==> src/rtl/bombillo_multi.sv <==
// bombillo_multi: multi-channel grow-lamp controller.
// Each channel tracks the daily light minutes of one plant and turns a lamp
// on inside the plant's lamp window when natural light is missing.
// Optional feature: define HOLD_MIN_EN to keep a freshly lit lamp on for at
// least HOLD_MIN ticks even if the sun comes back.
module bombillo_multi #(
  parameter int unsigned NCANALES   = 4,
  parameter logic [15:0] LUX_ALTO   = 16'd20000,
  parameter logic [15:0] LUX_BAJO   = 16'd18000,
  parameter logic [9:0]  T_SUC      = 10'd0,
  parameter logic [9:0]  T_LAU      = 10'd240,
  parameter logic [9:0]  T_PAPA     = 10'd480,
  parameter int unsigned H_SOL_INI  = 8,
  parameter int unsigned H_SOL_FIN  = 17,
  parameter int unsigned H_LAU_INI  = 13,
  parameter int unsigned H_PAPA_INI = 9,
  parameter int unsigned H_LAMP_FIN = 17,
  parameter int unsigned HOLD_MIN   = 10
) (
  input  logic                     clk,
  input  logic                     rst,
  input  logic                     tick_min,
  input  logic [4:0]               hora,
  input  logic [16*NCANALES-1:0]   luxes,
  input  logic [4*NCANALES-1:0]    tipoPlanta,
  input  logic [NCANALES-1:0]      MODluz,
  output logic [NCANALES-1:0]      prenderB,
  output logic [NCANALES-1:0]      completo
);

  typedef enum logic [1:0] {
    ESPERA   = 2'd0,
    SOL      = 2'd1,
    LAMPARA  = 2'd2,
    COMPLETO = 2'd3
  } estado_t;

  localparam logic [4:0] SOL_INI  = 5'(H_SOL_INI);
  localparam logic [4:0] SOL_FIN  = 5'(H_SOL_FIN);
  localparam logic [4:0] LAU_INI  = 5'(H_LAU_INI);
  localparam logic [4:0] PAPA_INI = 5'(H_PAPA_INI);
  localparam logic [4:0] LAMP_FIN = 5'(H_LAMP_FIN);
  localparam logic [9:0] CNT_MAX  = 10'h3FF;

  logic [4:0] prev_hora;
  logic       hora_ok;
  logic       in_sun_win;
  logic       day_reset;

  // Hours above 23 are garbage and fall outside every window.
  assign hora_ok    = (hora <= 5'd23);
  assign in_sun_win = hora_ok && (hora >= SOL_INI) && (hora < SOL_FIN);
  // Midnight is detected as the first tick at hour 0 after a non-zero hour.
  assign day_reset  = (hora == 5'd0) && (prev_hora != 5'd0);

  // Remember the hour seen on the previous tick for midnight detection.
  always_ff @(posedge clk or posedge rst) begin
    if (rst) begin
      prev_hora <= 5'd0;
    end else if (tick_min) begin
      prev_hora <= hora;
    end
  end

  for (genvar i = 0; i < NCANALES; i++) begin : g_ch
    logic [15:0] lux;
    logic [3:0]  tipo;
    logic        mod;
    logic        sun_q, sun_d;
    logic [9:0]  cnt_q, cnt_d;
    logic [9:0]  target;
    logic [4:0]  lamp_ini;
    logic        lamp_type;
    logic        in_lamp_win;
    logic        hold_ok;
    logic        credit;
    logic        lamp_q, done_q;
    estado_t     state_q, state_pre, state_d;

    assign lux  = luxes[16*i +: 16];
    assign tipo = tipoPlanta[4*i +: 4];
    assign mod  = MODluz[i];

    // Decode the plant type into its daily target and lamp window start.
    always_comb begin
      target    = 10'd0;
      lamp_ini  = 5'd0;
      lamp_type = 1'b0;
      case (tipo)
        4'd1: target = T_SUC;
        4'd2: begin
          target    = T_LAU;
          lamp_ini  = LAU_INI;
          lamp_type = 1'b1;
        end
        4'd3: begin
          target    = T_PAPA;
          lamp_ini  = PAPA_INI;
          lamp_type = 1'b1;
        end
        default: target = 10'd0;
      endcase
    end

    assign in_lamp_win = lamp_type && hora_ok && (hora >= lamp_ini) && (hora < LAMP_FIN);

    // Sun detector with hysteresis so readings near the threshold do not chatter.
    always_comb begin
      sun_d = sun_q;
      if (lux >= LUX_ALTO) begin
        sun_d = 1'b1;
      end else if (lux < LUX_BAJO) begin
        sun_d = 1'b0;
      end
    end

`ifdef HOLD_MIN_EN
    logic [9:0] hold_q;

    assign hold_ok = (hold_q <= 10'd1);

    // Count down the minimum on-time of a lamp that has just been lit.
    always_ff @(posedge clk or posedge rst) begin
      if (rst) begin
        hold_q <= 10'd0;
      end else if (tick_min) begin
        if (state_d != LAMPARA) begin
          hold_q <= 10'd0;
        end else if (state_q != LAMPARA) begin
          hold_q <= 10'(HOLD_MIN);
        end else if (hold_q != 10'd0) begin
          hold_q <= hold_q - 10'd1;
        end
      end
    end
`else
    assign hold_ok = 1'b1;
`endif

    // Next state and counter; a minute is credited when the coming minute
    // will be lit (sun in window or lamp chosen), and the target is checked
    // against the credited count so completion and lamp-off coincide.
    always_comb begin
      state_pre = state_q;
      case (state_q)
        ESPERA: begin
          if (sun_d && in_sun_win) begin
            state_pre = SOL;
          end else if (!sun_d && in_lamp_win && (cnt_q < target)) begin
            state_pre = LAMPARA;
          end
        end
        SOL: begin
          if (!sun_d && in_lamp_win && (cnt_q < target)) begin
            state_pre = LAMPARA;
          end else if (!in_sun_win) begin
            state_pre = ESPERA;
          end
        end
        LAMPARA: begin
          if (!in_lamp_win) begin
            state_pre = ESPERA;
          end else if (sun_d && hold_ok) begin
            state_pre = SOL;
          end
        end
        COMPLETO: begin
          if (cnt_q < target) begin
            state_pre = ESPERA;
          end
        end
        default: state_pre = ESPERA;
      endcase

      credit = mod && ((sun_d && in_sun_win) || (state_pre == LAMPARA));
      cnt_d  = cnt_q;
      if (credit && (cnt_q != CNT_MAX)) begin
        cnt_d = cnt_q + 10'd1;
      end

      state_d = state_pre;
      if (cnt_d >= target) begin
        state_d = COMPLETO;
      end
      if (!mod) begin
        state_d = ESPERA;
        cnt_d   = cnt_q;
      end
      if (day_reset) begin
        state_d = ESPERA;
        cnt_d   = 10'd0;
      end
    end

    // Register state, counter, sun flag and decoded outputs on minute ticks.
    always_ff @(posedge clk or posedge rst) begin
      if (rst) begin
        state_q <= ESPERA;
        cnt_q   <= 10'd0;
        sun_q   <= 1'b0;
        lamp_q  <= 1'b0;
        done_q  <= 1'b0;
      end else if (tick_min) begin
        state_q <= state_d;
        cnt_q   <= cnt_d;
        sun_q   <= sun_d;
        lamp_q  <= (state_d == LAMPARA);
        done_q  <= (state_d == COMPLETO);
      end
    end

    assign prenderB[i] = lamp_q;
    assign completo[i] = done_q;
  end

endmodule

==> config.mk <==
export PLATFORM = ihp-sg13g2
export DESIGN_NAME = bombillo_multi
export DESIGN_NICKNAME = d
export VERILOG_FILES = /design/src/rtl/bombillo_multi.sv
export SDC_FILE = /design/constraint.sdc
export NUM_CORES = 1
export LEC_CHECK = 0
export ABC_AREA = 1
export BUFFER_PORTS_ARGS = -buffer_cell sg13g2_buf_2
export CORE_MARGIN = 35
export CORE_UTILIZATION = 45
export CTS_CLUSTER_DIAMETER = 200
export DETAILED_ROUTE_END_ITERATION = 12
export PLACE_DENSITY = 0.68
export REMOVE_ABC_BUFFERS = 1
export SLEW_MARGIN = 30
export SYNTH_ARGS = -nofsm -noshare
export SYNTH_HDL_FRONTEND = slang
export SYNTH_SLANG_ARGS = --single-unit
==> constraint.sdc <==
create_clock -name clk -period 2.9 [get_ports clk]
set_input_delay 0.58 -clock clk [delete_from_list [all_inputs] [get_ports clk]]
set_output_delay 0.58 -clock clk [all_outputs]
set_load 0.01 [all_outputs]
# Word level (Yosys, flattened, before mapping)
# Index checks and enable logic that the tools add are counted.
# totals
ff_bits	65
input_bits	92
output_inout_bits	8
elab_cells	221
# classes
add_sub_neg	4
order_cmp	23
eq_ne	36
muxes	76
reduce_logical	61
# op_table
cell	count
two-way mux 10 bit	12
two-way mux 2 bit	40
case mux 9 bit (2 select lines)	4
greater-or-equal comparator 16 x 15 -> 1 bit (second input constant)	4
< comparator 16 x 15 -> 1 bit (second input constant)	4
adder 10 x 1 -> 10 bit (second input constant)	4
equality test 2 bit (second input constant)	20
greater-or-equal comparator 10 bit	4
< comparator 10 bit	4
inequality test 10 bit (second input constant)	4
logical AND 1 bit	35
equality test 4 x 2 -> 1 bit (second input constant)	8
case mux 2 bit (4 select lines)	4
case mux 4 bit (2 select lines)	4
greater-or-equal comparator 5 bit	4
two-way mux 1 bit	12
equality test 2 x 1 -> 1 bit (second input constant)	4
logical NOT 2 bit	4
AND reduction 2 bit	4
nonzero test 2 bit	4
OR reduction 2 bit	4
greater-or-equal comparator 5 x 4 -> 1 bit (second input constant)	1
<= comparator 5 bit (second input constant)	1
logical NOT 5 bit	1
other kinds (4)	10

# Depth between registers and ports, before layout
# Gate-level depths: netlist (run 1).
# logic_depth
word_depth	21
mapped_depth	23
ltp_nobuf	23

# Worst setup path after synthesis (run 1)
# Ideal clock, no wire load.
# synth_path
kind	input -> register
from	input hora[0]
to	register g_ch[3].lamp_q
setup_ns	0.120
arrival_ns	2.134
required_ns	2.780
setup_slack_ns	0.646
cell_stages	18
n_path_buf	0
cell_sequence	nor3_2 nand2_2 a21oi_2 and3_1 nand2b_1 o21ai_1 nand2_1 nand2_2 nand3_1 nor2_2 nand2_2 xnor2_1 nor2_1 nor2_1 nand2_2 nand3_1 nand3_1 nand2_1
# synth_via
elab_chain_len	19
word_cells_on_any_way	30
classes_between	5 x order compare; 2 x eq/ne; 10 x mux; 13 x reduce/logical
# synth_rtl
item	line	rtl
start, declared	23	input logic [4:0] hora,
<= comparator 5 bit	51	assign hora_ok = (hora <= 5'd23);
logical AND 1 bit (3 in a row)	105	assign in_lamp_win = lamp_type && hora_ok && (hora >= lamp_ini) && (hora < LAMP_FIN);
logical AND 1 bit (2 in a row)	149, 154	
two-way mux 2 bit	149	end else if (!sun_d && in_lamp_win && (cnt_q < target)) begin
two-way mux 2 bit	147	if (sun_d && in_sun_win) begin
case mux 2 bit (4 select lines)	145	case (state_q)
equality test 2 bit	175	credit = mod && ((sun_d && in_sun_win) || (state_pre == LAMPARA));
logical OR 1 bit	175	
logical AND 1 bit	175	
logical AND 1 bit	177	if (credit && (cnt_q != CNT_MAX)) begin
two-way mux 10 bit	177	
greater-or-equal comparator 10 bit	182	if (cnt_d >= target) begin
two-way mux 2 bit	182	
two-way mux 2 bit	185	if (!mod) begin
two-way mux 2 bit (*)	189	if (day_reset) begin
equality test 2 bit (*)	207	lamp_q <= (state_d == LAMPARA);
end signal, assigned	207	
end, declared	77	logic lamp_q, done_q;
# Every way passes the cells marked *; elsewhere a longest branch is shown, timed or not.
# A chain may end at the register's enable or synchronous reset.

# Final worst setup path (run 1)
# Ends and elaborated chain as after synthesis.

==> results.ini, run 1 <==
[status]
outcome=complete, but fails checks
violations=fanout limit

[critical_path]
cp.required_ns=3.11
reg2reg_from=g_ch[0].cnt_q[5]
cp-start-kind=primary input
crit_chain=buf_2 -> nor3_2 -> nand2_2 -> a21oi_2 -> and3_1 -> nand2b_1 -> o21ai_1 -> nand2_1 -> nand2_2 -> nand3_1 -> nor2_2 -> nand2_1 -> nand2_1 -> nand3_1 -> nor2_1 -> nand2_2 -> nand3_1 -> nand3_1 -> nand2_1
critPathCaptureType=register
cp.arrival_ns=2.55
ff2ff_path_depth=19
path_class=primary input to register
cp_slowest_cell=nor3_2
worst-path-max-fanout=7
reg2reg_to=g_ch[0].done_q
r2r_setup_slack_ns=0.86
max_stage_delay_ns=0.20

[timing]
finalCritPeriodShare_pct=80.7
finalSetupViolations=0
rsz0062_at_grt=false
fmax_ghz=0.427
min_period_ns=2.34
drv_fanout=1
finalHoldViolCount=0
slew_violations=0
tightest_slew_ns=0.329
setup_tns_ns=0
slew_headroom_pct=86.9
skew_ns=0.00384

[clock_network]
cts_max_level=4
cts_made_buffers=17
cts_root_buffer=buf_4
cts_tree=done
cts_resized=0
path_clk_slew_ns=0.03
holdBufCountCts=0
clock_latency_ns=0.33
cts_setup_buffers=0
cts_buffer_depth=2
clkSinkCount=65

[hold_path]
hp-class=register to register
hold_depth=2
min_from=g_ch[3].cnt_q[3]
min_delay_worst_endpoint=g_ch[3].cnt_q[3]

[route]
dr_wl_metal4_um=296
drt-total-wl_um=17300
vias_per_cell=5.71
drt_pass1_iterations=4
antenna_left=0
drc=0
via_count=4401
drt-metal2-wl_um=9210
wl_metal3_um=7790
drt_iter0_drc=183
wire_per_inst_um=22.4

[global_route]
grt_pass1_wl_um=27600
first_global_vias=4458
grt_max_degree=17
overflow=0
antenna_found_initial=0
grt.total_usage_pct=5.67

[synth]
synth-seq-area-share_pct=40.5
yosysWarnings=1
yosys.area.top_type=dfrbpq_1
synth_most_common_cell=nand2_1
synth-seq-cells=65
synth_top_area_share_pct=40.5
synth_top_cells_by_area=dfrbpq_1 41%, nand2_1 12%, o21ai_1 7.7%
synthCells=649
ys.flop_type=dfrbpq_1
syn_avg_cell_area_um2=12.1
netlist_area_um2=7860
ys_types=28
synth_commonest_cells=133 x nand2_1, 104 x inv_1, 68 x nor2_1, 67 x o21ai_1, 65 x dfrbpq_1

[flow_run]
maxCapViolCount=0

[die]
dieArea_um2=40900
coreArea_um2=17000
fp.dieW_um=202
io_pins=100
tap_cells=0
initial_utilization_pct=46.3
rows=34
die_h_um=202

[finish]
antennaDiodeCount=0
layout-drive-gt1-share_pct=15.8
area_growth_pct=16.1
fin_util_pct=53.8
nets=850

[power]
p_leak_nw=520
powerDensity_nw_per_um2=262
ir_drop_mv=4.53

[place]
hpwl_um=14300
gp_congestion=0.562
portBuffers=83

==> power by group <==
part,internal (W),switching (W)
logic,0.000119,0.000182
clock network,0.000431,0.000273
registers,0.00134,0.0000433
total,0.00189,0.000499
==> cells in the final DEF (no fill, tap or decap), types with 2 or more instances in the layout <==
cell,netlist,routed
inv_1,104,119
dfrbpq_1,65,65
a21oi_1,40,40
nor2_2,3,3
nand2b_1,9,9
a22oi_1,4,4
buf_2,1,83
and3_1,3,3
or2_1,2,2
o21ai_1,67,67
nor2_1,68,68
nor4_1,4,4
and2_1,6,6
a21oi_2,2,2
buf_1,14,23
nand2_2,11,11
nand3b_1,3,3
nand4_1,9,9
nand2_1,133,133
nor3_2,2,2
buf_8,0,16
nor3_1,21,21
nand3_1,61,61
xnor2_1,2,2
nor2b_2,3,3
nor2b_1,9,9
==> logic make-up (layout without fill, tap and decap cells) <==
logic type / count (synthesis) / in the layout / share of synthesized area (%)
and+or+nand+nor: 348 / 348 / 36.8
buffers and inverters: 120 / 242 / 8.80
AOI/OAI and AO/OA: 114 / 114 / 13.5
DFF: 65 / 65 / 40.5
xor gates and xnor gates: 2 / 2 / 0.370
==> critical path, delay by kind of cell <==
family | cells | cell delay, ns
AOI/OAI and AO/OA | 2 | 0.23
buffers and inverters | 1 | 0.07
and+or+nand+nor | 16 | 1.66
==> routing by layer <==
metal / global-route usage [%] / share of wire [%] / vias to the layer above
Metal5: 0 / 0 / -
Metal4: 0 / 1.7 / 0
Metal3: 9.27 / 45 / 85
Metal2: 13.9 / 53 / 1941
Metal1: - / - / 2375
==> registers in the layout (all words and copies together), names as in the netlist <==
register,flops
g_ch.state_q,8
prev_hora,5
g_ch.lamp_q,4
g_ch.sun_q,4
g_ch.cnt_q,40
g_ch.done_q,4
==> worst max path at each step <==
stage                       start             end  slack, ns  depth (start not counted)
after floorplan           hora[0]  g_ch[3].lamp_q       0.64                         18
after global placement    hora[0]  g_ch[3].lamp_q       0.29                         19
after detailed placement  hora[0]  g_ch[3].lamp_q       0.23                         19
after CTS                 hora[0]  g_ch[3].lamp_q       0.56                         19
after global routing      hora[0]  g_ch[3].lamp_q       0.30                         19
final                     hora[0]  g_ch[3].lamp_q       0.56                         19
==> final cells by class <==
class / count / area [um^2]
Fill cell: 1034 / 7840
Multi-Input combinational cell: 464 / 3980
Clock buffer: 17 / 392
Inverter: 104 / 566
Timing Repair Buffer: 106 / 920
Clock inverter: 15 / 81.6
Sequential cell: 65 / 3180
==> metrics by stage <==
| step | area, um^2 | hold WS (ns) | std cells | setup WS, ns | total power, W |
|---|---|---|---|---|---|
| after global placement | 8650 | 0.274 | 739 | 0.287 | 0.00168 |
| after CTS | 9120 | 0.291 | 771 | 0.559 | 0.00240 |
| after floorplan | 7730 | 0.262 | 633 | 0.643 | 0.00158 |
| final | 9120 | 0.289 | 771 | 0.559 | 0.00239 |
| after detailed placement | 8650 | 0.278 | 739 | 0.226 | 0.00169 |
| after global routing | 9120 | 0.302 | 771 | 0.298 | 0.00250 |
Power figures use the tool's default switching activity.
==> run 2, diff against run 1 <==
clock period = 2.2 ns   (was 2.9 ns; I/O delays follow)
==> run 2 against run 1 <==
The flow still finishes with violations (fanout limit). Setup slack worse by 0.40 ns. Global-route usage up 0.30 points. Sequential cell count unchanged. Die area unchanged. Non-clock buffer count up 85. Power up 34%. Clock power up 32%. Register-to-register slack worse by 0.60 ns. Critical endpoint is now g_ch[2].done_q. First-iteration DRC count up 13%. Via count up 8.3%.
==> results.ini, run 2 (synthesized netlist as in run 1, its figures left out) <==
[route]
drt-total-wl_um=18500  ; +6.9%
antenna_left=0  ; unchanged
wl_metal3_um=8080  ; +3.7%
drt_iter0_drc=206  ; +13%
drt_pass1_iterations=4  ; unchanged
drt-metal2-wl_um=9820  ; +6.6%
top_layer=Metal5
drc=0  ; unchanged
vias_per_cell=5.57  ; -2.4%
via_count=4767  ; +8.3%
dr_wl_metal4_um=500  ; +69%
wire_per_inst_um=21.6  ; -3.7%

[timing]
worst_slack_ns=0.163  ; -0.396 ns
finalHoldViolCount=0  ; unchanged
tightest_slew_ns=0.308  ; -0.0216 ns
finalCritPeriodShare_pct=92.6
finalSetupViolations=0  ; unchanged
min_period_ns=2.04
setup_tns_ns=0  ; unchanged
fmax_ghz=0.491
slew_violations=0  ; unchanged
skew_ns=0.00669  ; +0.00285 ns
drv_fanout=1  ; unchanged
slew_headroom_pct=87.7  ; +0.86 points

[power]
power_w=0.00319  ; +34%
clkPwrFrac_pct=29.2  ; -0.3 points
p_int_w=0.00251  ; +33%
p_comb_share_pct=13.7  ; +1.1 points
ir_drop_mv=9.67  ; +110%
powerDensity_nw_per_um2=326  ; +25%
seqPwrFrac_pct=57.1  ; -0.8 points
p_leak_nw=484  ; -6.9%
power.switching_w=0.000675  ; +35%
swShare_pct=21.2  ; +0.25 points

[finish]
area_growth_pct=24.4
antennaDiodeCount=0  ; unchanged
nFillCells=1006  ; -2.7%
layout-drive-gt1-share_pct=15.2  ; -0.64 points
largest_reg_flops=40  ; unchanged
regMostFlops=g_ch.cnt_q
nets=935  ; +10%
final_cell_mix=131 x nand2_1, 119 x inv_1, 104 x buf_1, 87 x buf_2, 68 x nor2_1
reg.largest.list=g_ch.cnt_q: 40 flops, g_ch.state_q: 8 flops, prev_hora: 5 flops
stdcell_count=856  ; +11%
layout_commonest_cell=nand2_1

[status]
outcome=complete, but fails checks
violations=fanout limit

[clock_network]
clkSinkCount=65  ; unchanged
clock_latency_ns=0.33  ; about the same
cts_buffer_depth=2  ; unchanged
path_clk_slew_ns=0.03  ; about the same
cts_tree=done
holdBufCountCts=0  ; unchanged
cts_made_buffers=17  ; unchanged
cts_root_buffer=buf_4
cts_max_level=4  ; unchanged

[critical_path]
cp-start-kind=primary input
max_stage_delay_ns=0.15  ; -0.05 ns
path_class=primary input to register
worst-path-max-fanout=5  ; -2
cp_slowest_cell=nand3_1
cp.arrival_ns=2.25  ; -0.30 ns
crit_chain=buf_2 -> nor3_2 -> nand2_2 -> nand2_2 -> nand2_2 -> nor2_2 -> nand3_1 -> nor2b_2 -> nor2b_1 -> nor2_2 -> nand2_2 -> nand2_2 -> nand3_1 -> nor2b_2 -> nand2b_1 -> nand2_1 -> nand2b_2 -> nand2_1 -> nand3_1 -> nand3_1 -> nand3_1 -> nand2_1
critPathCaptureType=register
crit_buf_inv=1  ; unchanged
cp_top_family=simple AND/OR/NAND/NOR gates
cp.required_ns=2.41  ; -0.70 ns

[global_route]
grt.total_usage_pct=5.97  ; +0.30 points
first_global_vias=4691  ; +5.2%
grt_pass1_wl_um=29000  ; +5.1%
antenna_found_initial=0  ; unchanged
overflow=0  ; unchanged
grt_max_degree=17  ; unchanged

[die]
io_pins=100  ; unchanged
rows=34  ; unchanged
initial_utilization_pct=46.3  ; unchanged
fp.dieW_um=202  ; unchanged
die_h_um=202  ; unchanged
coreArea_um2=17000  ; unchanged
dieArea_um2=40900  ; unchanged
tap_cells=0  ; unchanged

[place]
post-place-cells=820  ; +11%
portBuffers=83  ; unchanged
hpwl_um=15400  ; +7.4%
dp_slack_ns=-0.157  ; -0.383 ns
gp_congestion=0.562  ; about the same

[hold_path]
hp-class=register to register

[flow_run]
maxCapViolCount=0  ; unchanged

[run 2: final cells by class]
type | instances | area (um^2) | area share (%)
multi-input cells | 464 | 4000 | 41.0
flip-flops and latches | 65 | 3180 | 32.6
inverters | 104 | 566 | 5.79
clock inverters | 15 | 81.6 | 0.836
repair buffers | 191 | 1540 | 15.8
clock buffers | 17 | 392 | 4.01
[run 2: worst register-to-register path: cells and delay by family (launching register included)]
| kind | cells | stage delay, ns |
|---|---|---|
| buffers and inverters | 3 | 0.23 |
| DFF | 1 | 0.18 |
| and+or+nand+nor | 12 | 0.97 |
| AOI/OAI and AO/OA | 5 | 0.43 |
[run 2: repair_timing]
item                                    CTS  global route
setup buffers                             0             4
endpoints found under the setup margin    0            13
gates resized for setup                   0             5
[run 2: final timing paths]
path | slack, ns | from | cells past startpoint | to
max | 0.16 | hora[0] | 22 | g_ch[2].done_q
min | 0.29 | g_ch[3].cnt_q[3] | 2 | g_ch[3].cnt_q[3]
max reg2reg | 0.26 | g_ch[0].cnt_q[5] | 20 | g_ch[0].state_q[1]
min reg2reg | 0.29 | g_ch[3].cnt_q[3] | 2 | g_ch[3].cnt_q[3]
max in group asynchronous | 1.17 | rst | 4 | prev_hora[3]
min in group asynchronous | 0.48 | rst | 2 | g_ch[0].state_q[0]
[run 2: power groups by stage]
stage	logic, W	clock network, W	registers, W
after global placement	0.000415	0	0.00183
final	0.000436	0.000930	0.00182
after CTS	0.000434	0.000952	0.00182
after global routing	0.000493	0.00100	0.00183
after detailed placement	0.000431	0	0.00184
after floorplan	0.000258	0	0.00182
[run 2: layer usage]
metal	GRT usage, %	vias to the layer above
Metal3	9.46	111
Metal2	15.0	2104
Metal5	0	-
Metal1	-	2550
Metal4	0	2
[run 2: stage by stage]
stage / util, % / hold WS [ns] / cell area [um^2]
6_report: 57.6 / 0.285 / 9770
5_1_grt: 57.6 / 0.310 / 9770
4_1_cts: 57.3 / 0.288 / 9720
3_5_place_dp: 54.5 / 0.277 / 9240
3_3_place_gp: 54.5 / 0.274 / 9240
2_1_floorplan: - / 0.262 / 7730
==> run 3, diff against run 2 <==
ABC_AREA = not set   (was 1)
CORE_ASPECT_RATIO = 0.5   (was not set)
CORE_UTILIZATION = 35   (was 45)
PLACE_DENSITY = 0.55   (was 0.68)
==> run 3 against run 2 <==
The flow still finishes with violations (fanout limit). Via count fell by 6.2%. Sequential share of layout area fell by 0.10 points. Power rose by 15%. Global-route usage fell by 0.99 points. Design area rose by 0.32%.
==> results.ini, run 3 <==
[synth]
synth_commonest_cells=81 x o21ai_1, 65 x dfrbpq_1, 56 x nand2_1, 53 x a21oi_1, 51 x nor2_1
synthCells=604  ; -6.9%
synth_most_common_cell=o21ai_1
ys_types=34  ; +21%
synth-seq-area-share_pct=38.8  ; -1.8 points
netlist_area_um2=8210  ; +4.5%
yosysWarnings=1  ; unchanged
synth_top_cells_by_area=dfrbpq_1 39%, o21ai_1 8.9%, a21oi_1 5.9%
syn_avg_cell_area_um2=13.6  ; +12%
yosys.area.top_type=dfrbpq_1
synth_top_area_share_pct=38.8  ; -1.8 points
ys.flop_type=dfrbpq_1
synth-seq-cells=65  ; unchanged

[finish]
reg.largest.list=g_ch.cnt_q: 40 flops, g_ch.state_q: 8 flops, prev_hora: 5 flops
layout_commonest_cell=buf_2
layout-drive-gt1-share_pct=15.4  ; +0.18 points
regMostFlops=g_ch.cnt_q
largest_reg_flops=40  ; unchanged
antennaDiodeCount=0  ; unchanged
fin_util_pct=44.4  ; -13 points
nFillCells=1370  ; +36%
multi_input_area_um2=4470  ; +12%
final_cell_mix=86 x buf_2, 81 x o21ai_1, 65 x dfrbpq_1, 56 x nand2_1, 53 x a21oi_1
regArea_um2=3180  ; unchanged
area_growth_pct=19.4
nets=808  ; -14%
stdcell_count=729  ; -15%

[power]
seqPwrFrac_pct=48.9  ; -8.2 points
powerDensity_nw_per_um2=375  ; +15%
p_comb_share_pct=8.3  ; -5.4 points
clkPwrFrac_pct=42.7  ; +14 points
ir_drop_mv=4.54  ; -53%
power.switching_w=0.000699  ; +3.6%
p_leak_nw=819  ; +69%
p_int_w=0.00298  ; +18%
swShare_pct=19.0  ; -2.2 points

[timing]
finalCritPeriodShare_pct=83.9  ; -8.7 points
worst_slack_ns=0.355  ; +0.192 ns
rsz0062_at_grt=false
finalSetupViolations=0  ; unchanged
min_period_ns=1.85  ; -0.192 ns
tightest_slew_ns=0.323  ; +0.0152 ns
slew_violations=0  ; unchanged
setup_tns_ns=0  ; unchanged
finalHoldViolCount=0  ; unchanged
drv_fanout=1  ; unchanged
skew_ns=0.00694  ; +0.000253 ns
slew_headroom_pct=87.1  ; -0.61 points
fmax_ghz=0.542  ; +10%

[clock_network]
cts_max_level=4  ; unchanged
cts_setup_buffers=0  ; unchanged
cts_resized=0  ; unchanged
path_clk_slew_ns=0.03  ; about the same
holdBufCountCts=0  ; unchanged
clkSinkCount=65  ; unchanged
cts_tree=done
cts_root_buffer=buf_8
cts_made_buffers=17  ; unchanged
clock_latency_ns=0.29  ; -0.04 ns
cts_buffer_depth=2  ; unchanged

[route]
antenna_left=0  ; unchanged
vias_per_cell=6.13  ; +10%
via_count=4470  ; -6.2%
drt-total-wl_um=19400  ; +4.9%
drc=0  ; unchanged
drt_iter0_drc=225  ; +9.2%
wire_per_inst_um=26.6  ; +23%
drt_pass1_iterations=4  ; unchanged

[critical_path]
path_class=register to register
cp-start-kind=register
cp.arrival_ns=2.02  ; -0.23 ns
cp.required_ns=2.37  ; -0.04 ns
crit_top_cell=nand3_1
crit_buf_inv=1  ; unchanged
cp_top_family=simple AND/OR/NAND/NOR gates
crit_chain=and4_1 -> o21ai_1 -> nand4_1 -> a221oi_1 -> a22oi_1 -> nor3_2 -> buf_1 -> nand3_1 -> or3_1 -> nand3_1
cp_slowest_cell=dfrbpq_1
critPathCaptureType=register
worst-path-max-fanout=7  ; +2
max_stage_delay_ns=0.23  ; +0.08 ns

[place]
dp_slack_ns=0.106  ; +0.262 ns
gp_congestion=0.489  ; -13%
post-place-cells=697  ; -15%
portBuffers=83  ; unchanged
hpwl_um=15600  ; +1.2%

[die]
io_pins=100  ; unchanged
fp.dieW_um=287  ; +42%
initial_utilization_pct=37.2  ; -9.1 points
dieArea_um2=51100  ; +25%
tap_cells=0  ; unchanged
rows=27  ; -21%
die_h_um=178  ; -12%
coreArea_um2=22100  ; +30%

[status]
outcome=complete, but fails checks
violations=fanout limit

[hold_path]
hp-class=register to register

[global_route]
overflow=0  ; unchanged
antenna_found_initial=0  ; unchanged
grt_pass1_wl_um=29600  ; +2.0%
first_global_vias=4608  ; -1.8%
grt.total_usage_pct=4.98  ; -0.99 points
grt_max_degree=17  ; unchanged

[flow_run]
maxCapViolCount=0  ; unchanged

run 3: tightest hold or removal path, stage by stage, from the launching register on:
cell      delay [ns]
dfrbpq_1        0.17
a21oi_1         0.04
nor2b_1         0.03
run 3: through the flow:
stage / hold slack [ns] / instance area [um^2] / power [W]
5_1_grt: 0.302 / 9800 / 0.00381
3_5_place_dp: 0.278 / 8970 / 0.00212
3_3_place_gp: 0.278 / 8970 / 0.00211
4_1_cts: 0.287 / 9800 / 0.00371
2_1_floorplan: 0.262 / 7830 / 0.00197
6_report: 0.283 / 9800 / 0.00368
run 3: cell families after synthesis:
kind of cell    share of synthesized area, %
xor+xnor                               0.530
simple gates                            30.7
flops                                   38.8
mux                                     2.67
compound gates                          20.5
buf+inv                                 6.78
run 3: path summary, 6_finish.rpt:
kind	startpoint	to	slack (ns)	depth (start not counted)
setup / recovery	g_ch[0].cnt_q[7]	g_ch[0].cnt_q[7]	0.35	10
hold / removal	g_ch[1].cnt_q[3]	g_ch[1].cnt_q[3]	0.28	2
setup reg to reg	g_ch[0].cnt_q[7]	g_ch[0].cnt_q[7]	0.35	10
hold reg to reg	g_ch[1].cnt_q[3]	g_ch[1].cnt_q[3]	0.28	2
max in group asynchronous	rst	g_ch[1].state_q[0]	1.32	4
min in group asynchronous	rst	g_ch[1].cnt_q[6]	0.41	2
run 3: layout make-up:
| class | count | area share (%) |
|---|---|---|
| clock buffer | 17 | 7.65 |
| clock inverter | 15 | 0.833 |
| inverter | 33 | 1.83 |
| multi-input combinational | 464 | 45.6 |
| sequential | 65 | 32.5 |
| timing repair buffer | 135 | 11.6 |
run 3: per-layer routing:
metal	wire, um	track usage [%]	vias up
Metal1	-	-	2410
Metal2	10900	12.6	1994
Metal3	8120	7.85	66
Metal4	376	0	0
Metal5	0	0	-
run 3: power by group through the flow:
stage,logic [W],registers (W),clock network [W]
after floorplan,0.000176,0.00180,0
after global placement,0.000304,0.00181,0
after detailed placement,0.000307,0.00181,0
after CTS,0.000309,0.00180,0.00160
after global routing,0.000348,0.00181,0.00165
final,0.000306,0.00180,0.00157
